File: src/rtl/arb_pkg.sv
// arb_pkg: shared state, owner and latched-request types for the memory arbiter
package arb_pkg;
    localparam int ARB_ADDR_W = 32;
    localparam int ARB_DATA_W = 32;
    localparam int ARB_CNT_W  = 4;
    typedef enum logic {ARB_IDLE, ARB_WAIT} arb_state_t;
    typedef enum logic {OWN_IF, OWN_D} arb_owner_t;
    typedef struct packed {
        logic [ARB_ADDR_W-1:0] addr;
        logic [ARB_DATA_W-1:0] wdata;
        logic                  we;
    } arb_req_t;
endpackage

File: src/rtl/starve_counter.sv
// starve_counter: saturating count of consecutive conflicts lost by fetch
module starve_counter
    import arb_pkg::*;
#(
    parameter int LIMIT = 3
) (
    input  logic clk,
    input  logic rst,
    input  logic inc_i,
    input  logic clr_i,
    output logic at_limit_o
);
    logic [ARB_CNT_W-1:0] cnt_q, cnt_d;

    assign at_limit_o = cnt_q == ARB_CNT_W'(LIMIT);

    // clear has priority; increment stops once the limit is reached
    always_comb cnt_d = clr_i ? '0 : (inc_i && !at_limit_o) ? cnt_q + 1'b1 : cnt_q;

    // count register
    always_ff @(posedge clk or posedge rst)
        if (rst) cnt_q <= '0;
        else     cnt_q <= cnt_d;
endmodule

File: src/rtl/mem_arbiter.sv
// mem_arbiter: shares one single-port memory between fetch and data requesters
module mem_arbiter
    import arb_pkg::*;
#(
    parameter int ADDR_W       = 32,
    parameter int DATA_W       = 32,
    parameter int MEM_LATENCY  = 1,
    parameter int STARVE_LIMIT = 3
) (
    input  logic              clk,
    input  logic              rst,
    input  logic              if_req,
    input  logic [ADDR_W-1:0] if_addr,
    output logic              if_gnt,
    output logic              if_rvalid,
    output logic [DATA_W-1:0] if_rdata,
    input  logic              d_req,
    input  logic              d_we,
    input  logic [ADDR_W-1:0] d_addr,
    input  logic [DATA_W-1:0] d_wdata,
    output logic              d_gnt,
    output logic              d_rvalid,
    output logic [DATA_W-1:0] d_rdata,
    output logic              mem_en,
    output logic              mem_rw,
    output logic [ADDR_W-1:0] mem_addr,
    output logic [DATA_W-1:0] mem_wdata,
    input  logic [DATA_W-1:0] mem_rdata,
    output logic              busy
);
    arb_state_t           state_q, state_d;
    arb_owner_t           owner_q, owner_d;
    arb_req_t             req_q, req_d;
    logic [ARB_CNT_W-1:0] cnt_q, cnt_d;
    logic                 if_rvalid_q, if_rvalid_d, d_rvalid_q, d_rvalid_d;
    logic [DATA_W-1:0]    if_rdata_q, if_rdata_d, d_rdata_q, d_rdata_d;
    logic                 idle, done, if_win, at_limit;

    assign idle   = state_q == ARB_IDLE;
    assign done   = !idle && cnt_q == ARB_CNT_W'(1);
    assign if_win = if_req && (!d_req || at_limit);
    assign if_gnt = idle && if_win;
    assign d_gnt  = idle && d_req && !if_win;
    assign busy   = !idle;

    assign mem_en    = busy;
    assign mem_rw    = busy && req_q.we;
    assign mem_addr  = busy ? ADDR_W'(req_q.addr) : '0;
    assign mem_wdata = busy ? DATA_W'(req_q.wdata) : '0;

    assign if_rvalid = if_rvalid_q;
    assign if_rdata  = if_rdata_q;
    assign d_rvalid  = d_rvalid_q;
    assign d_rdata   = d_rdata_q;

    starve_counter #(.LIMIT(STARVE_LIMIT)) u_starve (
        .clk       (clk),
        .rst       (rst),
        .inc_i     (d_gnt && if_req),
        .clr_i     (if_gnt),
        .at_limit_o(at_limit)
    );

    // grant and latch in IDLE; count down the hold and return the response in WAIT
    always_comb begin
        state_d     = state_q;
        owner_d     = owner_q;
        req_d       = req_q;
        cnt_d       = cnt_q;
        if_rvalid_d = 1'b0;
        d_rvalid_d  = 1'b0;
        if_rdata_d  = if_rdata_q;
        d_rdata_d   = d_rdata_q;
        if (idle) begin
            if (if_gnt || d_gnt) begin
                state_d     = ARB_WAIT;
                owner_d     = if_gnt ? OWN_IF : OWN_D;
                req_d.addr  = ARB_ADDR_W'(if_gnt ? if_addr : d_addr);
                req_d.wdata = if_gnt ? '0 : ARB_DATA_W'(d_wdata);
                req_d.we    = d_gnt && d_we;
                cnt_d       = ARB_CNT_W'(MEM_LATENCY);
            end
        end else begin
            cnt_d = cnt_q - 1'b1;
            if (done) begin
                state_d     = ARB_IDLE;
                if_rvalid_d = owner_q == OWN_IF;
                d_rvalid_d  = owner_q == OWN_D;
                if_rdata_d  = owner_q == OWN_IF ? mem_rdata : if_rdata_q;
                d_rdata_d   = owner_q == OWN_D ? (req_q.we ? '0 : mem_rdata) : d_rdata_q;
            end
        end
    end

    // state, latched request and response registers; reset aborts any access
    always_ff @(posedge clk or posedge rst)
        if (rst) begin
            state_q     <= ARB_IDLE;
            owner_q     <= OWN_IF;
            req_q       <= '0;
            cnt_q       <= '0;
            if_rvalid_q <= 1'b0;
            d_rvalid_q  <= 1'b0;
            if_rdata_q  <= '0;
            d_rdata_q   <= '0;
        end else begin
            state_q     <= state_d;
            owner_q     <= owner_d;
            req_q       <= req_d;
            cnt_q       <= cnt_d;
            if_rvalid_q <= if_rvalid_d;
            d_rvalid_q  <= d_rvalid_d;
            if_rdata_q  <= if_rdata_d;
            d_rdata_q   <= d_rdata_d;
        end
endmodule
File: config.mk
export PLATFORM = ihp-sg13g2
export DESIGN_NAME = mem_arbiter
export DESIGN_NICKNAME = d
export VERILOG_FILES = /design/src/rtl/arb_pkg.sv /design/src/rtl/starve_counter.sv /design/src/rtl/mem_arbiter.sv
export SDC_FILE = /design/constraint.sdc
export NUM_CORES = 1
export LEC_CHECK = 0
export BUFFER_PORTS_ARGS = -buffer_cell sg13g2_buf_2
export CELL_PAD_IN_SITES_DETAIL_PLACEMENT = 0
export CELL_PAD_IN_SITES_GLOBAL_PLACEMENT = 1
export CORE_MARGIN = 24
export CORE_UTILIZATION = 30
export DETAILED_ROUTE_END_ITERATION = 10
export PLACE_DENSITY_LB_ADDON = 0.1
export SLEW_MARGIN = 20
export SYNTH_ARGS = -nofsm -noshare
export SYNTH_HDL_FRONTEND = slang
export SYNTH_SLANG_ARGS = --single-unit
File: constraint.sdc
create_clock -name clk -period 4.8 [get_ports clk]
set_input_delay 0.24 -clock clk [delete_from_list [all_inputs] [get_ports clk]]
set_output_delay 0.24 -clock clk [all_outputs]
set_load 0.03 [all_outputs]
==> Word-level counts from Yosys, hierarchy flattened <==
Cells that the tools add are included.
{ "classes": {"eq_ne": 2, "reduce_logical": 19, "n_addsub": 2, "bitwise": 2, "muxes": 17} }
{ "op_table": {"columns": ["cell", "n"], "rows": [
  ["two-way mux 32 bit", 5],
  ["two-way mux 4 bit", 4],
  ["logical AND 1 bit", 9],
  ["two-way mux 1 bit", 8],
  ["AND reduction 3 bit", 2],
  ["adder 4 x 1 -> 4 bit, second input constant", 1],
  ["equality test 4 x 1 -> 1 bit, second input constant", 1],
  ["equality test 4 x 2 -> 1 bit, second input constant", 1],
  ["nonzero test 2 bit", 2],
  ["subtractor 4 x 1 -> 4 bit, second input constant", 1],
  ["logical NOT 1 bit", 3],
  ["logical OR 1 bit", 2],
  ["inverter 1 bit", 2],
  ["AND reduction 2 bit", 1]
]} }
{ "word_totals": {"in_bits": 133, "output_inout_bits": 135, "ff_bits": 141, "wordCells": 53} }

==> Depth between registers and ports, before layout <==
Gate-level depths: netlist of the first run.
{ "depth": {"ltp_word": 9, "depth_mapped": 8, "mapped_depth_nobuf": 5} }

==> Modules after synthesis <==
A second synthesis of the first run with hierarchy kept.
{ "hier_totals": {"hier_cells": 675, "hier_area_um2": 12686.3} }
{ "modules_own_cells": {"columns": ["mod", "n_inst", "seq_area_each_um2", "area_per_inst_um2", "cells_each"], "rows": [
  ["mem_arbiter", 1, 6711.5, 12328.8, 654],
  ["starve_counter", 1, 196.0, 357.4, 21]
]} }

==> Least setup slack after synthesis of the first run <==
Ideal clock, no wire load.
{ "synth_path": {"path_kind": "register to register", "from": "register state_q", "to": "register if_rdata_q[10] (netlist: if_rdata[10])", "setup_time_ns": 0.122, "path_stages_with_launch": 8, "path_slack_ns": 3.614, "n_path_buf": 3, "required_time_ns": 4.678, "arrival_time_ns": 1.063, "cell_sequence": "dfrbpq_1 buf_8 nor2b_2 and3_1 nor2b_2 buf_8 buf_16 mux2_1"} }
{ "synth_between": {"elab_chain_len": 2} }
{ "synth_rtl": {"columns": ["item", "line", "text"], "rows": [
  ["start, declared", "mem_arbiter.sv:31", "arb_state_t state_q, state_d;"],
  ["start signal, assigned", "mem_arbiter.sv:107", "state_q <= state_d;"],
  ["logical AND 1 bit", "mem_arbiter.sv:40", "assign done = !idle && cnt_q == ARB_CNT_W'(1);"],
  ["AND reduction 3 bit (no line) *", null, null],
  ["end signal, assigned", "mem_arbiter.sv:113", "if_rdata_q <= if_rdata_d;"],
  ["end, declared", "mem_arbiter.sv:36", "logic [DATA_W-1:0] if_rdata_q, if_rdata_d, d_rdata_q, d_rdata_d;"]
]} }
Mark *: on every way between the ends. The rest lies on a longest branch, timed or not.
A chain may end at the register's enable or synchronous reset.

==> Worst setup path in the final report of the first run <==
{ "layout_path": {"from": "register state_q", "to": "output mem_addr[23]"} }
{ "layout_between": {"elab_chain_len": 1} }
{ "layout_rtl": {"columns": ["item", "line", "text"], "rows": [
  ["two-way mux 32 bit", "mem_arbiter.sv:48", "assign mem_addr = busy ? ADDR_W'(req_q.addr) : '0;"],
  ["end, declared", "mem_arbiter.sv:26", "output logic [ADDR_W-1:0] mem_addr,"]
]} }
No other way between the ends.

==> run_results.csv, run 1 <==
group,metric,value,unit
die,num_tap_cells,0,
finish,fin_cells,1029,
setup_path,path_cells,"buf_1, buf_1, buf_1, buf_1, buf_1, and2_1, buf_2",
die,rows,52,
power_and_ir_drop,p_per_area,355,nW/um^2
die,fp.dieW,248,um
finish,diodes,0,
placement,place_congestion,0.579,
placement,dp_slack,3.02,ns
setup_path,reg2reg_to,"if_rdata[1]$_DFFE_PP0P_",
power_and_ir_drop,ir_drop,3.81,mV
status,status,"finished, violations left",
grt,grt_pass1_vias,6192,
synthesis,synth-seq-cells,141,
clocking,clkTransAtPathRegs,0.03,ns
routing,drt_iter0_drc,249,
synthesis,avgSynthCellArea,18.0,um^2
sta,skew,0.00599,ns
min_path,hp-start,"d_wdata[20]",
clocking,clk_latency,0.37,ns
die,dieArea,61400,um^2
clocking,cts_inserted_buffers,49,
sta,fin_crit_sh,0.412,
min_path,holdPathStages,3,
grt,antenna_found_initial,0,
synthesis,seq_area_frac_synth,0.577,
clocking,cts_max_level,5,
min_path,hold_class,"primary input to register",
clocking,cts_hold_buf,0,
sta,drv_fanout,1,
clocking,post_cts_resized,0,
finish,nFillCells,2490,
sta,tightest_slew,0.432,ns
sta,slew_viol_final,0,
synthesis,synthXorXnorAreaFrac,0,
setup_path,cp.arrival,1.74,ns
finish,drive_above_1_share,0.312,
routing,drtPass1Iterations,4,
synthesis,synth_comb_area_leader,"simple AND/OR/NAND/NOR gates",
routing,wl,31800,um
synthesis,ys_warn_count,1,
power_and_ir_drop,power_leakage,1.56,uW
synthesis,synth_compound_area_frac,0.145,
sta,hold_viol,0,
grt,grt_usage,0.0679,
job,max_cap_viol_count,0,
clocking,post-cts-setup-buffers,0,
finish,syn2layout_area_growth,33.0,%
setup_path,cp_data_required_time,4.56,ns
placement,portBuffers,267,
synthesis,synthCells,665,
finish,final_nets,1151,
die,pin_count,268,
min_path,min_to,"req_q[21]$_DFFE_PP0P_",
setup_path,cp-end-kind,"output pin",
routing,vias,5676,
synthesis,yosys.area.top_type,"dfrbpq_1",
routing,ant_nets,0,
synthesis,synth_nets,798,
setup_path,cpPeakStageDelay,0.24,ns
clocking,root_buffer,"buf_8",
grt,grt_overflow,0,
sta,final.min_clock_period,1.98,ns
die,initial_utilization,0.305,
setup_path,reg2regPathDepth,6,
synthesis,synthMuxAreaShare,0.0485,
grt,grt_pass1_wl,46800,um
setup_path,critPathMaxFanout,8,
synthesis,netlist.area_leader.share,0.577,
sta,setup_violations,0,
placement,dp_cells,967,
setup_path,r2r_slack,3.23,ns
synthesis,synthTopCellsByArea,"dfrbpq_1 58%, o21ai_1 10%, nand2_1 6.4%",
routing,vias_per_cell,5.52,
grt,grt_start_max_net_pins,17,
synthesis,synth_area,12000,um^2
synthesis,ys_types,26,
placement,dp_hpwl,26000,um
setup_path,slowest_stage,"dfrbpq_1",
sta,relSlewSlack,0.828,
sta,setup_slack,2.82,ns
setup_path,path_class,"register to output pin",
routing,route.detailed.drc,0,
status,violations,"fanout limit",
routing,wl_per_cell,30.9,um
die,die_h,248,um
sta,fmax,506,MHz
die,core_area,39200,um^2
synthesis,synth-simple-area-share,0.155,
setup_path,worst_path_most_repeated_cell,"buf_1",
clocking,cts_buffer_depth,3,
setup_path,rr_startpoint,"state_q$_DFF_PP0_",
setup_path,cp-start-kind,"register",
clocking,clock_sinks,141,
sta,fin_tns_setup,0,ns
clocking,cts_tree,"done",
sta,rsz0062_at_grt,"false",
-- through the flow --
| step | cell area, um^2 | utilization | power (uW) | hold WS, ns |
|---|---|---|---|---|
| 4_1_cts | 15900 | 0.406 | 5710 | 0.0142 |
| 3_3_place_gp | 14400 | 0.366 | 4250 | 0.272 |
| 3_5_place_dp | 14400 | 0.366 | 4260 | 0.275 |
| 5_1_grt | 15900 | 0.406 | 5940 | 0.0149 |
| 2_1_floorplan | 12000 | - | 3660 | 0.261 |
| 6_report | 15900 | 0.406 | 5650 | 0.0455 |
-- cell families after synthesis --
family / after synthesis
muxes: 32
AOI/OAI and AO/OA: 176
DFF: 141
and+or+nand+nor: 225
buffers and inverters: 91
-- registers in the layout, indices dropped and copies added (netlist names) --
signal          flops
d_rvalid            1
cnt_q               4
req_q              65
owner_q             1
state_q             1
u_starve.cnt_q      4
if_rvalid           1
if_rdata           32
d_rdata            32
-- critical path: cells and delay by family, from the launching register on --
family | cells | cell delay, ns
AND/OR/NAND/NOR | 1 | 0.13
buffers and inverters | 6 | 1.02
flip-flops | 1 | 0.24
-- area by class of cell --
class | instances | area (um^2) | area share
multi-input cells | 433 | 4170 | 0.262
clock buffers | 49 | 1500 | 0.0944
flip-flops and latches | 141 | 6910 | 0.434
clock inverters | 13 | 70.8 | 0.00444
repair buffers | 354 | 3050 | 0.192
inverters | 39 | 218 | 0.0137
-- metal layers --
| metal | wire length [um] | vias up | global-route usage | part of all wire |
|---|---|---|---|---|
| Metal5 | 4 | - | 0 | 0.00013 |
| Metal4 | 281 | 2 | 0 | 0.0088 |
| Metal3 | 15600 | 43 | 0.120 | 0.49 |
| Metal2 | 15900 | 2628 | 0.154 | 0.50 |
| Metal1 | - | 3003 | - | - |
-- power breakdown --
group,switching (uW),internal [uW]
clock network,425,995
logic,1040,682
registers,183,2330
-- cell usage in the layout, fill, tap and decap left out --
cell type and count:
buf_2 267, dfrbpq_1 141, o21ai_1 135, nand2_1 105
buf_1 87, and2_1 67, inv_1 51, a21o_1 37
nand2b_1 34, buf_8 33, mux2_1 32, buf_16 16
nor2_1 6, nor2b_1 3, nor2b_2 2, nand4_1 2
nor3_1 2, a21oi_1 2, inv_4 1, a21oi_2 1
nor2_2 1, and3_1 1, a22oi_1 1, or2_1 1
nand3_1 1
-- worst max-delay path by stage --
stage | from | endpoint | slack (ns)
detailed placement | rst | req_q[12]$_DFFE_PP0P_ | 3.02
global placement | rst | req_q[12]$_DFFE_PP0P_ | 3.12
floorplan | rst | cnt_q[0]$_DFFE_PP0P_ | 1.95
global route | state_q$_DFF_PP0_ | mem_wdata[23] | 2.58
CTS | state_q$_DFF_PP0_ | mem_wdata[25] | 2.76
finish | state_q$_DFF_PP0_ | mem_addr[23] | 2.82
-- cells in the mapped netlist --
library cell	count
a21oi_2	1
nand3_1	1
buf_1	14
and2_1	67
dfrbpq_1	141
nand2_1	105
buf_4	7
o21ai_1	135
a21oi_1	2
nor2_1	6
mux2_1	32
nor2b_2	2
a22oi_1	1
buf_2	22
nand4_1	2
nor3_1	2
nand2b_1	34
buf_16	3
and3_1	1
nor2_2	1
inv_1	38
inv_4	1
buf_8	6
or2_1	1
nor2b_1	3
a21o_1	37
Note: power is estimated with default switching activity, not from simulation.
==> run 2, diff against run 1 <==
==> constraint.sdc (replaced) <==
create_clock -name clk -period 2.05 [get_ports clk]
set_input_delay 0.1025 -clock clk [delete_from_list [all_inputs] [get_ports clk]]
set_output_delay 0.1025 -clock clk [all_outputs]
set_load 0.03 [all_outputs]
==> run 2 against run 1 <==
The run still ends with fanout limit unresolved. Final cell count up 13%. First-iteration DRC count up 6.4%. Worst hold slack better by 0.012 ns. Critical path type is now register to register. Largest power group unchanged.
==> run_results.csv, run 2 (same netlist as run 1, synthesis figures left out) <==
group,metric,value,unit
sta,fin_tns_setup,0,ns
finish,drive_above_1_share,0.281,
finish,syn2layout_area_growth,51.2,%
setup_path,rr_startpoint,"u_starve.cnt_q[0]$_DFFE_PP0P_",
placement,portBuffers,267,
setup_path,critPathMaxFanout,8,
finish,post-route-util,0.462,
setup_path,cp_data_required_time,2.29,ns
die,die_h,248,um
sta,relSlewSlack,0.838,
routing,vias,6180,
grt,antenna_found_initial,0,
die,dieArea,61400,um^2
sta,setup_violations,0,
setup_path,cp-end-kind,"register",
routing,ant_nets,0,
setup_path,path_cells,"and2_1, and2_1, a21o_1, inv_4, buf_1, buf_1, a21o_1, dlygate4sd3_1",
setup_path,reg2regPathDepth,8,
setup_path,cp-start-kind,"register",
sta,hold_viol,0,
die,fp.dieW,248,um
grt,grt_overflow,0,
finish,regMostFlops,"req_q",
sta,slew_viol_final,0,
sta,fmax,553,MHz
setup_path,r2r_slack,0.24,ns
routing,wl_per_cell,28.7,um
finish,nFillCells,2341,
die,num_tap_cells,0,
routing,route.detailed.drc,0,
grt,grt_usage,0.0720,
clocking,cts_buffer_depth,3,
finish,layout_common_cells,"272 x buf_2, 141 x dfrbpq_1, 135 x o21ai_1",
grt,grt_pass1_vias,6930,
sta,tightest_slew,0.406,ns
die,rows,52,
clocking,cts_tree,"done",
job,max_cap_viol_count,0,
power_and_ir_drop,internal_power,9820,uW
die,core_area,39200,um^2
min_path,hold_class,"primary input to register",
power_and_ir_drop,clock_power_share,0.242,
sta,skew,0.00485,ns
power_and_ir_drop,power.total,13800,uW
placement,dp_slack,0.570,ns
sta,fin_crit_sh,0.882,
setup_path,reg2reg_to,"req_q[50]$_DFFE_PP0P_",
clocking,cts_inserted_buffers,49,
setup_path,path_class,"register to register",
power_and_ir_drop,swShare,0.286,
power_and_ir_drop,p_per_area,759,nW/um^2
finish,final_nets,1287,
finish,diodes,0,
clocking,cts_max_level,5,
setup_path,endpoint,"req_q[50]$_DFFE_PP0P_",
routing,vias_per_cell,5.30,
setup_path,cp.arrival,2.05,ns
die,pin_count,268,
grt,grt_pass1_wl,50600,um
finish,layout_commonest_cell,"buf_2",
routing,wl,33500,um
status,violations,"fanout limit",
clocking,clock_sinks,141,
setup_path,critical_path.startpoint,"u_starve.cnt_q[0]$_DFFE_PP0P_",
status,status,"finished, violations left",
clocking,clkTransAtPathRegs,0.03,ns
power_and_ir_drop,power_leakage,1.47,uW
sta,rsz0062_at_grt,"false",
finish,largest_reg_flops,65,
placement,dp_hpwl,26400,um
setup_path,cpPeakStageDelay,0.38,ns
power_and_ir_drop,pwr-share-comb,0.330,
routing,drt_iter0_drc,265,
power_and_ir_drop,p_seq_frac,0.427,
clocking,clk_latency,0.37,ns
power_and_ir_drop,p_sw,3930,uW
routing,drtPass1Iterations,4,
sta,setup_slack,0.242,ns
die,initial_utilization,0.305,
clocking,root_buffer,"buf_8",
grt,grt_start_max_net_pins,17,
sta,drv_fanout,1,
setup_path,slowest_stage,"dlygate4sd3_1",
placement,place_congestion,0.586,
sta,final.min_clock_period,1.81,ns
power_and_ir_drop,ir_drop,9.07,mV
## run 2: cell count changes in the layout (fill, tap and decap cells not counted), sizes merged
cell | previous run | this run
dlygate4sd3 | 0 | 131
buf | 403 | 408
## run 2: through the flow
step	hold slack [ns]	instances	instance area [um^2]
floorplan	0.211	665	12000
global placement	0.271	972	14400
detailed placement	0.276	972	14400
CTS	0.0483	1165	18100
global route	0.0761	1165	18100
finish	0.0577	1165	18100
## run 2: worst min path at each step
| stage | from | end | slack (ns) | cells past startpoint |
|---|---|---|---|---|
| 6_report | if_req | state_q$_DFF_PP0_ | 0.06 | 3 |
| 4_1_cts | if_req | state_q$_DFF_PP0_ | 0.05 | 3 |
| 3_5_place_dp | req_q[20]$_DFFE_PP0P_ | req_q[20]$_DFFE_PP0P_ | 0.28 | 2 |
| 2_1_floorplan | mem_rdata[0] | d_rdata[0]$_DFFE_PP0P_ | 0.21 | 2 |
| 5_1_grt | if_req | state_q$_DFF_PP0_ | 0.08 | 3 |
| 3_3_place_gp | req_q[16]$_DFFE_PP0P_ | req_q[16]$_DFFE_PP0P_ | 0.27 | 2 |
## run 2: area by class of cell
| class | instances | area (um^2) | share of cell area |
|---|---|---|---|
| clock buffer | 49 | 1500 | 0.0830 |
| multi-input combinational | 433 | 4170 | 0.230 |
| sequential | 141 | 6910 | 0.381 |
| timing repair buffer | 490 | 5240 | 0.289 |
| inverter | 39 | 220 | 0.0121 |
| clock inverter | 13 | 70.8 | 0.00391 |
## run 2: routing by layer
layer	wire length (um)	share of wire	global-route usage	up-vias
Metal5	0	0	0	-
Metal4	346	0.010	0.000633	0
Metal3	16200	0.48	0.126	56
Metal2	17000	0.51	0.165	2858
Metal1	-	-	-	3266
## run 2: power groups by stage
| stage | sequential [uW] | combinational, uW | clock [uW] |
|---|---|---|---|
| after floorplan | 6350 | 2200 | 0 |
| after global placement | 5890 | 4070 | 0 |
| after detailed placement | 5920 | 4090 | 0 |
| after CTS | 5890 | 4590 | 3380 |
| after global routing | 5990 | 4930 | 3530 |
| final | 5880 | 4540 | 3340 |
## run 2: worst max-delay path: cells and delay by family, from the launching register on
family	cells	cell delay, ns
AND/OR/NAND/NOR	2	0.26
flip-flops	1	0.23
buffers and inverters	4	0.82
AO/OA/AOI/OAI	2	0.38
## run 2: timing repair
action | in CTS | in global routing
hold buffers | 131 | 0
hold endpoints to repair | 132 | 0
gates resized for setup | 0 | 1
setup endpoints to repair | 0 | 6
setup buffers | 0 | 0
==> run 3, diff against run 2 <==
==> constraint.sdc (replaced) <==
create_clock -name clk -period 2.05 [get_ports clk]
set_input_delay 0.3075 -clock clk [delete_from_list [all_inputs] [get_ports clk]]
set_output_delay 0.3075 -clock clk [all_outputs]
set_load 0.03 [all_outputs]
==> run 3 against run 2 <==
The flow still finishes with violations (fanout limit). Global-route usage decreased by 0.17 points. Clock power about the same. Fmax increased by 4.2%. Combinational power decreased by 11%. Total power decreased by 3.6%. Non-clock buffer count decreased by 130. Cell area decreased by 12%. Via count decreased by 9.0%. Critical path type is now register to output pin. Critical endpoint is now mem_wdata[3]. Highest routed layer unchanged.
==> run_results.csv, run 3 (same netlist as run 1, synthesis figures left out) <==
group,metric,value,unit
power_and_ir_drop,clock_power_share,0.253,
clocking,post-cts-setup-buffers,0,
grt,grt_usage,0.0703,
clocking,clkTransAtPathRegs,0.03,ns
grt,antenna_found_initial,0,
clocking,clock_sinks,141,
placement,placed_area,14400,um^2
status,violations,"fanout limit",
die,num_tap_cells,0,
grt,grt_pass1_vias,6340,
min_path,holdPathStages,3,
finish,fin_cells,1035,
finish,multi_input_area,4170,um^2
job,max_cap_viol_count,0,
clocking,clk_latency,0.37,ns
sta,drv_fanout,1,
placement,place_congestion,0.591,
setup_path,worst_path_most_repeated_cell,"buf_1",
routing,wl_per_cell,31.6,um
clocking,post_cts_resized,0,
setup_path,r2r_slack,0.65,ns
finish,diodes,0,
sta,relSlewSlack,0.874,
finish,regMostFlops,"req_q",
die,core_area,39200,um^2
routing,vias_per_cell,5.43,
clocking,cts_max_level,5,
sta,fin_crit_sh,0.846,
sta,skew,0.00914,ns
finish,layout_commonest_cell,"buf_2",
setup_path,rr_startpoint,"state_q$_DFF_PP0_",
sta,slew_viol_final,0,
finish,syn2layout_area_growth,33.6,%
power_and_ir_drop,power_leakage,1.55,uW
min_path,min_to,"req_q[13]$_DFFE_PP0P_",
placement,portBuffers,267,
die,initial_utilization,0.305,
grt,grt_overflow,0,
setup_path,slowest_stage,"dfrbpq_1",
die,fp.dieW,248,um
status,status,"finished, violations left",
finish,post-route-cell-area,16000,um^2
finish,final_nets,1157,
sta,setup_violations,0,
setup_path,path_class,"register to output pin",
sta,rsz0062_at_grt,"false",
routing,drtPass1Iterations,4,
finish,nFillCells,2502,
setup_path,cpPeakStageDelay,0.22,ns
clocking,cts_buffer_depth,3,
power_and_ir_drop,p_per_area,828,nW/um^2
die,rows,52,
die,pin_count,268,
grt,grt_start_max_net_pins,17,
placement,dp_hpwl,26700,um
finish,drive_above_1_share,0.320,
power_and_ir_drop,swShare,0.292,
min_path,hp-start,"d_wdata[12]",
power_and_ir_drop,p_seq_frac,0.443,
routing,wl,32700,um
sta,setup_slack,0.316,ns
finish,post-route-util,0.408,
sta,fin_tns_setup,0,ns
setup_path,path_cells,"buf_1, buf_1, buf_1, and2_1, buf_2",
clocking,cts_hold_buf,0,
finish,largest_reg_flops,65,
setup_path,critPathMaxFanout,8,
grt,grt_pass1_wl,48400,um
routing,ant_nets,0,
sta,final.min_clock_period,1.73,ns
die,die_h,248,um
sta,fmax,577,MHz
finish,layout_common_cells,"274 x buf_2, 141 x dfrbpq_1, 135 x o21ai_1",
setup_path,cp-end-kind,"output pin",
finish,layout.area.seq,6910,um^2
clocking,cts_tree,"done",
power_and_ir_drop,internal_power,9390,uW
placement,dp_cells,973,
power_and_ir_drop,pwr-share-comb,0.305,
setup_path,cp.arrival,1.43,ns
routing,vias,5622,
clocking,cts_inserted_buffers,49,
clocking,root_buffer,"buf_8",
setup_path,reg2reg_to,"req_q[60]$_DFFE_PP0P_",
power_and_ir_drop,ir_drop,18.2,mV
routing,drt_iter0_drc,190,
power_and_ir_drop,p_sw,3870,uW
sta,tightest_slew,0.316,ns
setup_path,reg2regPathDepth,7,
die,dieArea,61400,um^2
sta,hold_viol,0,
setup_path,cp-start-kind,"register",
routing,route.detailed.drc,0,
setup_path,cp_data_required_time,1.74,ns
min_path,hold_class,"primary input to register",
placement,dp_slack,0.570,ns
==> run 3: changes by cell type in the layout (fill, tap and decap cells not counted), sizes merged <==
cell         previous run  this run
buf                   408       409
dlygate4sd3           131         0
==> run 3: layer usage <==
layer / routed length, um / share of wire / GRT usage / up-vias
Metal1: - / - / - / 3014
Metal3: 16400 / 0.50 / 0.128 / 28
Metal2: 16100 / 0.49 / 0.155 / 2580
Metal5: 0 / 0 / 0 / -
Metal4: 162 / 0.0050 / 0.000562 / 0
==> run 3: cell type report <==
class                   instances  area share
clock buffers                  49      0.0939
repair buffers                360       0.196
clock inverters                13     0.00442
multi-input cells             433       0.261
inverters                      39      0.0137
flip-flops and latches        141       0.431
==> run 3: critical path, delay by kind of cell, from the launching register on <==
family                 cells  cell delay, ns
buffers and inverters      4            0.71
flip-flops                 1            0.22
AND/OR/NAND/NOR            1            0.13
==> run 3: power groups by stage <==
stage                     Combinational [uW]  Clock (uW)  Sequential, uW
after floorplan                         2200           0            6350
after global placement                  4090           0            5880
after detailed placement                4110           0            5910
after CTS                               4120        3420            5880
after global routing                    4420        3560            5970
final                                   4040        3350            5870
==> run 3: metrics by stage <==
stage | total power [uW] | hold WS (ns)
2_1_floorplan | 8550 | 0.261
3_3_place_gp | 9970 | 0.271
3_5_place_dp | 10000 | 0.276
4_1_cts | 13400 | 0.0786
5_1_grt | 13900 | 0.0811
6_report | 13300 | 0.112
==> run 3: worst max-delay path by stage <==
stage / start / to / cells after the start
2_1_floorplan: rst / cnt_q[0]$_DFFE_PP0P_ / 1
3_3_place_gp: if_req / req_q[54]$_DFFE_PP0P_ / 7
3_5_place_dp: if_req / req_q[60]$_DFFE_PP0P_ / 7
4_1_cts: state_q$_DFF_PP0_ / mem_wdata[31] / 5
5_1_grt: state_q$_DFF_PP0_ / mem_wdata[26] / 5
6_report: state_q$_DFF_PP0_ / mem_wdata[3] / 5
